$ cat src/rtl/stack_pkg.sv
// rtl/stack_pkg.sv - shared opcodes, FSM states and operand-count helpers for the stack controller
package stack_pkg;

    typedef enum logic [2:0] {
        OP_NOP     = 3'd0,
        OP_PUSH    = 3'd1,
        OP_DROP    = 3'd2,
        OP_DUP     = 3'd3,
        OP_SWAP    = 3'd4,
        OP_OVER    = 3'd5,
        OP_BINOP   = 3'd6,
        OP_REPLACE = 3'd7
    } op_e;

    typedef enum logic {
        ST_IDLE  = 1'b0,
        ST_SWAP2 = 1'b1
    } state_e;

    // Minimum number of entries an opcode must find on the stack.
    function automatic logic [1:0] min_count(input op_e op);
        case (op)
            OP_DROP, OP_DUP, OP_REPLACE: min_count = 2'd1;
            OP_SWAP, OP_OVER, OP_BINOP:  min_count = 2'd2;
            default:                     min_count = 2'd0;
        endcase
    endfunction

    // Opcodes that grow the stack by one and so need a free slot.
    function automatic logic needs_room(input op_e op);
        needs_room = (op == OP_PUSH) || (op == OP_DUP) || (op == OP_OVER);
    endfunction

endpackage

$ cat src/rtl/stack_controller.sv
// rtl/stack_controller.sv - stack pointer, SWAP sequencer and registered memory write port
//
// Ports:
//   c_CLOCK, c_NRESET          clock, async active-low reset
//   i_VALID, i_OP, i_DATA      command and its immediate operand
//   i_OP1, i_OP2               top and second stack values read from memory
//   i_CLEAR                    clears sticky error flags
//   o_READY                    command accepted when i_VALID is high
//   o_RADDR                    top-of-stack address (BASE+count-1)
//   o_WADDR, o_DATA, o_WRITE   registered one-cycle memory write
//   o_COUNT, o_EMPTY, o_FULL   occupancy
//   o_OVERFLOW, o_UNDERFLOW    sticky error flags
module stack_controller
    import stack_pkg::*;
#(
    parameter int          DEPTH = 64,
    parameter logic [15:0] BASE  = 16'h0000
) (
    input  logic        c_CLOCK,
    input  logic        c_NRESET,
    input  logic        i_VALID,
    input  logic [2:0]  i_OP,
    input  logic [15:0] i_DATA,
    input  logic [15:0] i_OP1,
    input  logic [15:0] i_OP2,
    input  logic        i_CLEAR,
    output logic        o_READY,
    output logic [15:0] o_RADDR,
    output logic [15:0] o_WADDR,
    output logic [15:0] o_DATA,
    output logic        o_WRITE,
    output logic [6:0]  o_COUNT,
    output logic        o_EMPTY,
    output logic        o_FULL,
    output logic        o_OVERFLOW,
    output logic        o_UNDERFLOW
);

    localparam logic [6:0] DEPTH_C = 7'(DEPTH);

    state_e      state_q, state_d;
    logic [6:0]  count_q, count_d;
    logic        write_q, write_d;
    logic [15:0] waddr_q, waddr_d;
    logic [15:0] wdata_q, wdata_d;
    logic        ovf_q, ovf_d;
    logic        unf_q, unf_d;
    logic [15:0] swap_data_q, swap_data_d;
    logic [15:0] swap_addr_q, swap_addr_d;

    op_e         op;
    logic [15:0] top_addr;
    logic        lo_bad;
    logic        hi_bad;

    assign op       = op_e'(i_OP);
    // Address of the next free cell; other targets are offsets from it.
    assign top_addr = BASE + {9'd0, count_q};
    assign lo_bad   = count_q < {5'd0, min_count(op)};
    assign hi_bad   = needs_room(op) && (count_q == DEPTH_C);

    always_comb begin
        state_d     = state_q;
        count_d     = count_q;
        write_d     = 1'b0;
        waddr_d     = waddr_q;
        wdata_d     = wdata_q;
        swap_data_d = swap_data_q;
        swap_addr_d = swap_addr_q;
        ovf_d       = i_CLEAR ? 1'b0 : ovf_q;
        unf_d       = i_CLEAR ? 1'b0 : unf_q;

        case (state_q)
            ST_IDLE: begin
                if (i_VALID) begin
                    // Lower-bound violations win: an empty DUP is underflow.
                    if (lo_bad) begin
                        unf_d = 1'b1;
                    end else if (hi_bad) begin
                        ovf_d = 1'b1;
                    end else begin
                        case (op)
                            OP_PUSH: begin
                                write_d = 1'b1;
                                waddr_d = top_addr;
                                wdata_d = i_DATA;
                                count_d = count_q + 7'd1;
                            end
                            OP_DROP: count_d = count_q - 7'd1;
                            OP_DUP: begin
                                write_d = 1'b1;
                                waddr_d = top_addr;
                                wdata_d = i_OP1;
                                count_d = count_q + 7'd1;
                            end
                            OP_OVER: begin
                                write_d = 1'b1;
                                waddr_d = top_addr;
                                wdata_d = i_OP2;
                                count_d = count_q + 7'd1;
                            end
                            OP_BINOP: begin
                                write_d = 1'b1;
                                waddr_d = top_addr - 16'd2;
                                wdata_d = i_DATA;
                                count_d = count_q - 7'd1;
                            end
                            OP_REPLACE: begin
                                write_d = 1'b1;
                                waddr_d = top_addr - 16'd1;
                                wdata_d = i_DATA;
                            end
                            OP_SWAP: begin
                                write_d     = 1'b1;
                                waddr_d     = top_addr - 16'd1;
                                wdata_d     = i_OP2;
                                swap_data_d = i_OP1;
                                swap_addr_d = top_addr - 16'd2;
                                state_d     = ST_SWAP2;
                            end
                            default: ;
                        endcase
                    end
                end
            end
            ST_SWAP2: begin
                write_d = 1'b1;
                waddr_d = swap_addr_q;
                wdata_d = swap_data_q;
                state_d = ST_IDLE;
            end
            default: state_d = ST_IDLE;
        endcase
    end

    always_ff @(posedge c_CLOCK or negedge c_NRESET) begin
        if (!c_NRESET) begin
            state_q     <= ST_IDLE;
            count_q     <= 7'd0;
            write_q     <= 1'b0;
            waddr_q     <= 16'd0;
            wdata_q     <= 16'd0;
            ovf_q       <= 1'b0;
            unf_q       <= 1'b0;
            swap_data_q <= 16'd0;
            swap_addr_q <= 16'd0;
        end else begin
            state_q     <= state_d;
            count_q     <= count_d;
            write_q     <= write_d;
            waddr_q     <= waddr_d;
            wdata_q     <= wdata_d;
            ovf_q       <= ovf_d;
            unf_q       <= unf_d;
            swap_data_q <= swap_data_d;
            swap_addr_q <= swap_addr_d;
        end
    end

    assign o_READY     = (state_q == ST_IDLE);
    assign o_RADDR     = top_addr - 16'd1;
    assign o_WADDR     = waddr_q;
    assign o_DATA      = wdata_q;
    assign o_WRITE     = write_q;
    assign o_COUNT     = count_q;
    assign o_EMPTY     = (count_q == 7'd0);
    assign o_FULL      = (count_q == DEPTH_C);
    assign o_OVERFLOW  = ovf_q;
    assign o_UNDERFLOW = unf_q;

endmodule

$ cat config.mk
export PLATFORM = ihp-sg13g2
export DESIGN_NAME = stack_controller
export DESIGN_NICKNAME = d
export VERILOG_FILES = /design/src/rtl/stack_pkg.sv /design/src/rtl/stack_controller.sv
export SDC_FILE = /design/constraint.sdc
export NUM_CORES = 1
export LEC_CHECK = 0
export BUFFER_PORTS_ARGS = -buffer_cell sg13g2_buf_2
export CORE_MARGIN = 24
export CORE_UTILIZATION = 48
export CTS_BUF_LIST = sg13g2_buf_4 sg13g2_buf_8 sg13g2_buf_16
export CTS_CLUSTER_DIAMETER = 150
export CTS_CLUSTER_SIZE = 5
export DETAILED_ROUTE_END_ITERATION = 10
export PLACE_DENSITY = 0.74
export SLEW_MARGIN = 40
export SYNTH_ARGS = -nofsm -noshare
export SYNTH_HDL_FRONTEND = slang
export SYNTH_SLANG_ARGS = --single-unit
$ cat constraint.sdc
create_clock -name c_CLOCK -period 4.3 [get_ports c_CLOCK]
set_input_delay 1.29 -clock c_CLOCK [delete_from_list [all_inputs] [get_ports c_CLOCK]]
set_output_delay 1.29 -clock c_CLOCK [all_outputs]
set_load 0.01 [all_outputs]
==> results of run 1 <==
[Yosys cell counts (all sizes together), types with 2 or more instances]
cell / number / area, µm²
a21o: 2 / 25.4
nor2: 8 / 58.1
dlygate4sd2: 2 / 29.0
nand2: 52 / 381
or2: 18 / 180
a22oi: 19 / 206
nand3: 11 / 99.8
mux2: 26 / 481
o21ai: 45 / 408
xnor2: 16 / 232
dfrbpq: 59 / 2890
and2: 4 / 38.1
nand4: 20 / 218
xor2: 10 / 145
nor2b: 21 / 191
a21oi: 5 / 45.4
nand2b: 49 / 445
inv: 6 / 38.1
buf: 56 / 853
nor3: 3 / 34.5
[worst max-delay path by stage]
stage	from	end	cells past startpoint
finish	o_COUNT[2]	o_RADDR[7]	5
global route	o_COUNT[4]	o_RADDR[14]	5
CTS	o_COUNT[2]	o_RADDR[7]	5
detailed placement	i_OP[0]	o_DATA[7]	10
global placement	i_OP[0]	o_DATA[2]	10
floorplan	i_OP[0]	o_DATA[10]	10
[worst register-to-register path, stage by stage (launching register included)]
cell      delay (ns)
dfrbpq_1        0.25
buf_1           0.19
nor2b_1         0.06
a21o_1          0.14
a221oi_1        0.54
and2_2          0.27
buf_1           0.16
buf_1           0.21
nand4_1         0.15
nand2_1         0.07
[through the flow]
stage               setup slack, ns  hold WS [ns]
floorplan                      1.96         0.255
global placement               1.21         0.267
detailed placement             1.09         0.274
CTS                            1.38         0.284
global route                   1.29         0.298
finish                         1.40         0.278
[area by class of cell]
class,instances,area (µm²),area share (%)
clock inverters,5,27.2,0.325
inverters,6,38.1,0.455
repair buffers,165,1410,16.8
clock buffers,17,740,8.83
flip-flops and latches,59,2890,34.5
multi-input cells,315,3280,39.1
[kinds of logic after synthesis]
kind of cell              count (synthesis)  synth area share, %
xor gates and xnor gates                 26                 5.32
DFF                                      59                 40.8
buffers and inverters                    64                 13.0
AOI/OAI and AO/OA                        72                 9.87
muxes                                    26                 6.78
and+or+nand+nor                         191                 24.3
[layer usage]
layer / up-vias / global-route usage (%) / wire (µm)
Metal1: 1760 / - / -
Metal5: - / 0 / 0
Metal3: 96 / 11.7 / 6910
Metal2: 1568 / 19.1 / 8600
Metal4: 0 / 0.156 / 466
[state kept, by name, summed over array words and instances, names as in the netlist]
name and count:
o_COUNT 7, o_DATA 16, o_OVERFLOW 1, o_UNDERFLOW 1
o_WADDR 8, o_WRITE 1, state_q 1, swap_addr_q 8
swap_data_q 16
[report_power, final]
group / switching [mW] / total, mW / internal [mW]
sequential: 0.0822 / 1.06 / 0.974
combinational: 0.286 / 0.569 / 0.283
clock: 0.204 / 0.774 / 0.570
total: 0.572 / 2.40 / 1.83
==> impl_metrics.json, run 1 <==
{
  "cp_data_required_time_ns": 3.01,
  "drv_fanout": 1,
  "synth_area_um2": 7090,
  "clock_path_buffers": 2,
  "cts_max_level": 4,
  "power_mw": 2.40,
  "die_w_um": 170,
  "rsz0062_at_grt": "false",
  "nWellTaps": 0,
  "cts_resized": 0,
  "holdPathEnd": "swap_addr_q[14]",
  "syn_area_per_cell_um2": 16.2,
  "reg2reg_to": "o_DATA[7]",
  "worstSetupPathType": "flip-flop to primary output",
  "ant_nets": 0,
  "finalSetupViolations": 0,
  "clkSlewWorstSetupHoldPaths_ns": 0.03,
  "reg2reg_slack_ns": 2.15,
  "cts_made_buffers": 17,
  "ys_types": 36,
  "crit_arrival_ns": 1.61,
  "fill_cells": 782,
  "p_leak_nw": 425,
  "route.vias.total": 3424,
  "fmax_mhz": 345,
  "ctsHoldBuffers": 0,
  "layout-drive-gt1-share_pct": 26.8,
  "peakVddDrop_mv": 3.15,
  "final_cell_mix": "buf_2 (115), dfrbpq_1 (59), nand2_1 (51)",
  "postLayoutCellArea_um2": 8380,
  "final_core_util_pct": 58.9,
  "slowest_delay_ns": 0.29,
  "critPathBufInv": 2,
  "placedCellCount": 545,
  "cp-start-kind": "flip-flop",
  "grt_max_degree": 17,
  "p_per_area_nw_per_um2": 286,
  "firstDrtPassIters": 4,
  "rows": 31,
  "violations": "max-fanout violations",
  "grt_use_total_pct": 7.55,
  "hold_viol_final": 0,
  "maxCapViolCount": 0,
  "core-area_um2": 14200,
  "min_period_over_period_pct": 67.4,
  "synth-seq-area-share_pct": 40.8,
  "path_cells": "or4_1, nor3_2, and2_1, buf_1, buf_2",
  "status": "finished with violations",
  "yosys_warnings": 1,
  "die_height_um": 170,
  "io_pins": 116,
  "critical_path.reg2reg.startpoint": "o_COUNT[0]",
  "min_path_cells": 1,
  "initial_core_util_pct": 49.8,
  "io_buffers": 115,
  "drtIter0Drc": 220,
  "cts_num_sinks": 59,
  "avgViaCountPerCell": 6.04,
  "grt_pass1_vias": 3590,
  "endpoint_kind": "primary output",
  "post_cts.repair.setup_buffers": 0,
  "finalNonFillerCells": 567,
  "clk_latency_ns": 0.45,
  "tightestPinTransition_ns": 0.624,
  "hpwl_um": 13000,
  "cp_top_family": "simple AND/OR/NAND/NOR gates",
  "timing.slew.headroom_pct": 75.1,
  "area_growth_pct": 18.2,
  "clock_skew_ns": 0.0106,
  "syn-instance-count": 438,
  "grt_overflow": 0,
  "rr_worst_depth": 9,
  "layout_commonest_cell": "buf_2",
  "hp-class": "flip-flop to flip-flop",
  "ys_ff_latch": 59,
  "min_from": "swap_addr_q[14]",
  "crit_fanout": 6,
  "dpl_cell_area_um2": 7620,
  "clockRootBuffer": "buf_4",
  "antenna_found_initial": 0,
  "slowest_stage": "or4_1",
  "tns_ns": 0,
  "tritoncts": "done",
  "synth_fp_nets": 493,
  "diodes": 0,
  "totalWireLength_um": 16000,
  "drt-wirelength-per-cell_um": 28.2,
  "finish.net_count": 619,
  "ys.flop_type": "dfrbpq_1",
  "grt_pass1_wl_um": 24500,
  "drc": 0,
  "slew_viol_final": 0,
  "min_period_ns": 2.90,
  "gp_congestion": 0.553,
  "dieArea_um2": 28700
}
(Power assumes the default switching activity.)
==> run 2, diff against run 1 <==
clock period = 2.93 ns   (was 4.3 ns; I/O delays follow)
==> impl_metrics.json, run 2 (synthesis results as in run 1) <==
{
  "dieArea_um2": 28700,
  "maxCapViolCount": 0,
  "hold_viol_final": 0,
  "clock_path_buffers": 2,
  "slowest_stage": "or4_1",
  "grt_pass1_wl_um": 24000,
  "wl_metal3_um": 6910,
  "clock_skew_ns": 0.00550,
  "tns_ns": 0,
  "final_cell_mix": "buf_2 (118), dfrbpq_1 (59), nand2_1 (51)",
  "route.vias.total": 3335,
  "grt_max_degree": 17,
  "timing.slew.headroom_pct": 84.0,
  "min_from": "swap_addr_q[1]",
  "crit_path_start": "o_COUNT[2]",
  "setup_slack_ns": 0.427,
  "cts_max_level": 4,
  "clockRootBuffer": "buf_4",
  "p_leak_nw": 426,
  "drv_fanout": 1,
  "ant_nets": 0,
  "hp-class": "flip-flop to flip-flop",
  "layout_commonest_cell": "buf_2",
  "io_pins": 116,
  "grt_overflow": 0,
  "status": "finished with violations",
  "path_cells": "or4_1, nor3_2, and2_1, buf_1, buf_2",
  "place_ws_ns": 0.563,
  "finalSetupViolations": 0,
  "initial_core_util_pct": 49.8,
  "hpwl_um": 12800,
  "nWellTaps": 0,
  "die_w_um": 170,
  "drc": 0,
  "clkSlewWorstSetupHoldPaths_ns": 0.03,
  "grt_use_total_pct": 7.50,
  "violations": "max-fanout violations",
  "cts_made_buffers": 17,
  "crit_arrival_ns": 1.62,
  "cts_resized": 0,
  "min_period_ns": 2.50,
  "io_buffers": 115,
  "antenna_found_initial": 0,
  "die_height_um": 170,
  "slowest_delay_ns": 0.29,
  "cp-start-kind": "flip-flop",
  "totalWireLength_um": 15900,
  "area_growth_pct": 18.3,
  "tightestPinTransition_ns": 0.400,
  "crit_fanout": 8,
  "avgViaCountPerCell": 5.88,
  "core-area_um2": 14200,
  "cts_num_sinks": 59,
  "clk_latency_ns": 0.46,
  "endpoint_kind": "primary output",
  "finish.net_count": 619,
  "fmax_mhz": 400,
  "gp_congestion": 0.555,
  "post_cts.repair.setup_buffers": 0,
  "min_period_over_period_pct": 85.4,
  "slew_viol_final": 0,
  "tritoncts": "done",
  "finalNonFillerCells": 567,
  "peakVddDrop_mv": 6.91,
  "drt-wirelength-per-cell_um": 28.1,
  "diodes": 0,
  "drtIter0Drc": 197,
  "cp_data_required_time_ns": 2.05,
  "worstSetupPathType": "flip-flop to primary output",
  "rsz0062_at_grt": "false",
  "p_per_area_nw_per_um2": 420,
  "ctsHoldBuffers": 0,
  "wl_metal2_um": 8600,
  "rows": 31,
  "critical_path.reg2reg.startpoint": "o_COUNT[0]",
  "grt_pass1_vias": 3416,
  "placedCellCount": 545,
  "dr_wl_metal4_um": 387,
  "firstDrtPassIters": 4,
  "layout-drive-gt1-share_pct": 27.3
}
run 2: stage by stage:
step | hold WS (ns) | power [mW] | cell area (µm²) | util [%]
floorplan | 0.255 | 2.17 | 7090 | -
global placement | 0.270 | 2.37 | 7620 | 53.6
detailed placement | 0.273 | 2.40 | 7620 | 53.6
CTS | 0.285 | 3.55 | 8390 | 58.9
global route | 0.300 | 3.69 | 8390 | 58.9
finish | 0.281 | 3.53 | 8390 | 58.9
run 2: power breakdown:
| group | switching (mW) | total [mW] | internal, mW |
|---|---|---|---|
| combinational | 0.412 | 0.826 | 0.413 |
| clock | 0.306 | 1.15 | 0.839 |
| sequential | 0.126 | 1.56 | 1.43 |
| total | 0.844 | 3.53 | 2.68 |
run 2: critical path, delay by kind of cell, from the launching register on:
kind                   cells  cell delay [ns]
DFF                        1             0.25
buffers and inverters      2             0.27
and+or+nand+nor            3             0.64
run 2: final timing paths:
path                            cells after the start              to  slack, ns
worst max-delay path                                5     o_RADDR[14]       0.43
worst min-delay path                                2  swap_addr_q[1]       0.28
worst max register to register                      7  swap_data_q[3]       1.26
worst min register to register                      2  swap_addr_q[1]       0.28
max in group asynchronous                           3  swap_data_q[6]       1.76
min in group asynchronous                           1      o_WADDR[4]       0.62
run 2: area by class of cell:
class | count | area (µm²)
timing repair buffer | 165 | 1410
fill | 767 | 5840
multi-input combinational | 315 | 3280
clock buffer | 17 | 740
clock inverter | 5 | 27.2
sequential | 59 | 2890
inverter | 6 | 38.1
run 2: metal layers:
layer / GRT usage [%] / up-vias / share of wire [%]
Metal3: 11.7 / 76 / 43
Metal1: - / 1757 / -
Metal5: 0 / - / 0.075
Metal4: 0 / 4 / 2.4
Metal2: 19.2 / 1498 / 54
==> run 3, diff against run 2 <==
CORE_UTILIZATION = 55   (was 48)
PLACE_DENSITY = 0.83   (was 0.74)
==> impl_metrics.json, run 3 (synthesis results as in run 1) <==
{
  "clk_latency_ns": 0.45,
  "status": "finished with violations",
  "grt_max_degree": 17,
  "power_mw": 3.52,
  "cp-start-kind": "flip-flop",
  "finish.net_count": 623,
  "totalWireLength_um": 15900,
  "layout_commonest_cell": "buf_2",
  "rows": 29,
  "cts_num_sinks": 59,
  "timing.slew.headroom_pct": 83.9,
  "ant_nets": 0,
  "firstDrtPassIters": 4,
  "hpwl_um": 12700,
  "min_period_ns": 2.43,
  "clockRootBuffer": "buf_4",
  "area_growth_pct": 18.6,
  "antenna_found_initial": 0,
  "fmax_mhz": 412,
  "p_leak_nw": 314,
  "hold_viol_final": 0,
  "worstSetupPathType": "flip-flop to primary output",
  "initial_core_util_pct": 57.1,
  "grt_use_total_pct": 8.42,
  "dr_wl_metal4_um": 623,
  "drtIter0Drc": 171,
  "maxCapViolCount": 0,
  "nWellTaps": 0,
  "io_buffers": 115,
  "cts_resized": 0,
  "route.vias.total": 3477,
  "endpoint_kind": "primary output",
  "grt_pass1_wl_um": 24600,
  "wl_metal3_um": 6760,
  "drv_fanout": 1,
  "min_period_over_period_pct": 82.8,
  "peakVddDrop_mv": 8.00,
  "fill_cells": 614,
  "final_cell_mix": "buf_2 (115), dfrbpq_1 (59), buf_1 (54)",
  "post_cts.repair.setup_buffers": 0,
  "finalSetupViolations": 0,
  "core-area_um2": 12400,
  "hp-class": "flip-flop to flip-flop",
  "grt_pass1_vias": 3570,
  "io_pins": 116,
  "gp_congestion": 0.554,
  "layout-drive-gt1-share_pct": 26.6,
  "dieArea_um2": 26100,
  "tns_ns": 0,
  "wl_metal2_um": 8460,
  "clock_path_buffers": 2,
  "die_height_um": 162,
  "cp_data_required_time_ns": 2.05,
  "p_per_area_nw_per_um2": 419,
  "tritoncts": "done",
  "diodes": 0,
  "crit_fanout": 7,
  "violations": "max-fanout violations",
  "clock_skew_ns": 0.00700,
  "drt-wirelength-per-cell_um": 27.8,
  "die_w_um": 162,
  "cts_max_level": 4,
  "drc": 0,
  "cts_made_buffers": 17,
  "grt_overflow": 0,
  "tightestPinTransition_ns": 0.404,
  "slew_viol_final": 0,
  "crit_arrival_ns": 1.55,
  "clkSlewWorstSetupHoldPaths_ns": 0.03,
  "ctsHoldBuffers": 0,
  "rsz0062_at_grt": "false",
  "avgViaCountPerCell": 6.09
}
run 3: cell types whose count changed in the layout (fill, tap and decap cells not counted), sizes merged:
cell	change
buf	+4
run 3: layer usage:
| metal | up-vias | share of wire, % | GRT usage [%] |
|---|---|---|---|
| Metal1 | 1769 | - | - |
| Metal2 | 1609 | 53 | 22.3 |
| Metal3 | 97 | 43 | 12.4 |
| Metal4 | 2 | 3.9 | 0.121 |
| Metal5 | - | 0.095 | 0 |
run 3: layout make-up:
type,count,area (µm²),area share [%]
multi-input combinational,315,3280,39.0
clock buffer,17,740,8.80
timing repair buffer,169,1440,17.1
sequential,59,2890,34.4
inverter,6,38.1,0.453
clock inverter,5,27.2,0.324
run 3: metrics by stage:
| step | hold WS [ns] | instances | worst slack, ns | instance area (µm²) | utilization (%) |
|---|---|---|---|---|---|
| after global placement | 0.270 | 549 | 0.558 | 7640 | 61.6 |
| after CTS | 0.287 | 571 | 0.479 | 8410 | 67.7 |
| after global routing | 0.297 | 571 | 0.376 | 8410 | 67.7 |
| final | 0.283 | 571 | 0.504 | 8410 | 67.7 |
| after floorplan | 0.255 | 438 | 0.999 | 7090 | - |
| after detailed placement | 0.277 | 549 | 0.489 | 7640 | 61.6 |
run 3: path summary, 6_finish.rpt:
path,end,cells past startpoint,slack (ns),from
max in group asynchronous,swap_data_q[6],3,1.73,c_NRESET
worst max-delay path,o_RADDR[13],5,0.50,o_COUNT[2]
worst max register to register,o_DATA[6],9,1.15,o_COUNT[0]
worst min-delay path,swap_addr_q[14],1,0.28,swap_addr_q[14]
min in group asynchronous,swap_addr_q[3],2,0.87,c_NRESET
worst min register to register,swap_addr_q[14],1,0.28,swap_addr_q[14]
run 3: worst max-delay path: stages (launching register included):
cell and delay (ns):
dfrbpq_1 0.22, or4_1 0.28, nor3_2 0.15, and2_1 0.19
buf_1 0.15, buf_2 0.12
run 3: report_power, final:
group          switching, mW  internal [mW]
clock network          0.302          0.837
registers              0.115           1.43
logic                  0.422          0.416
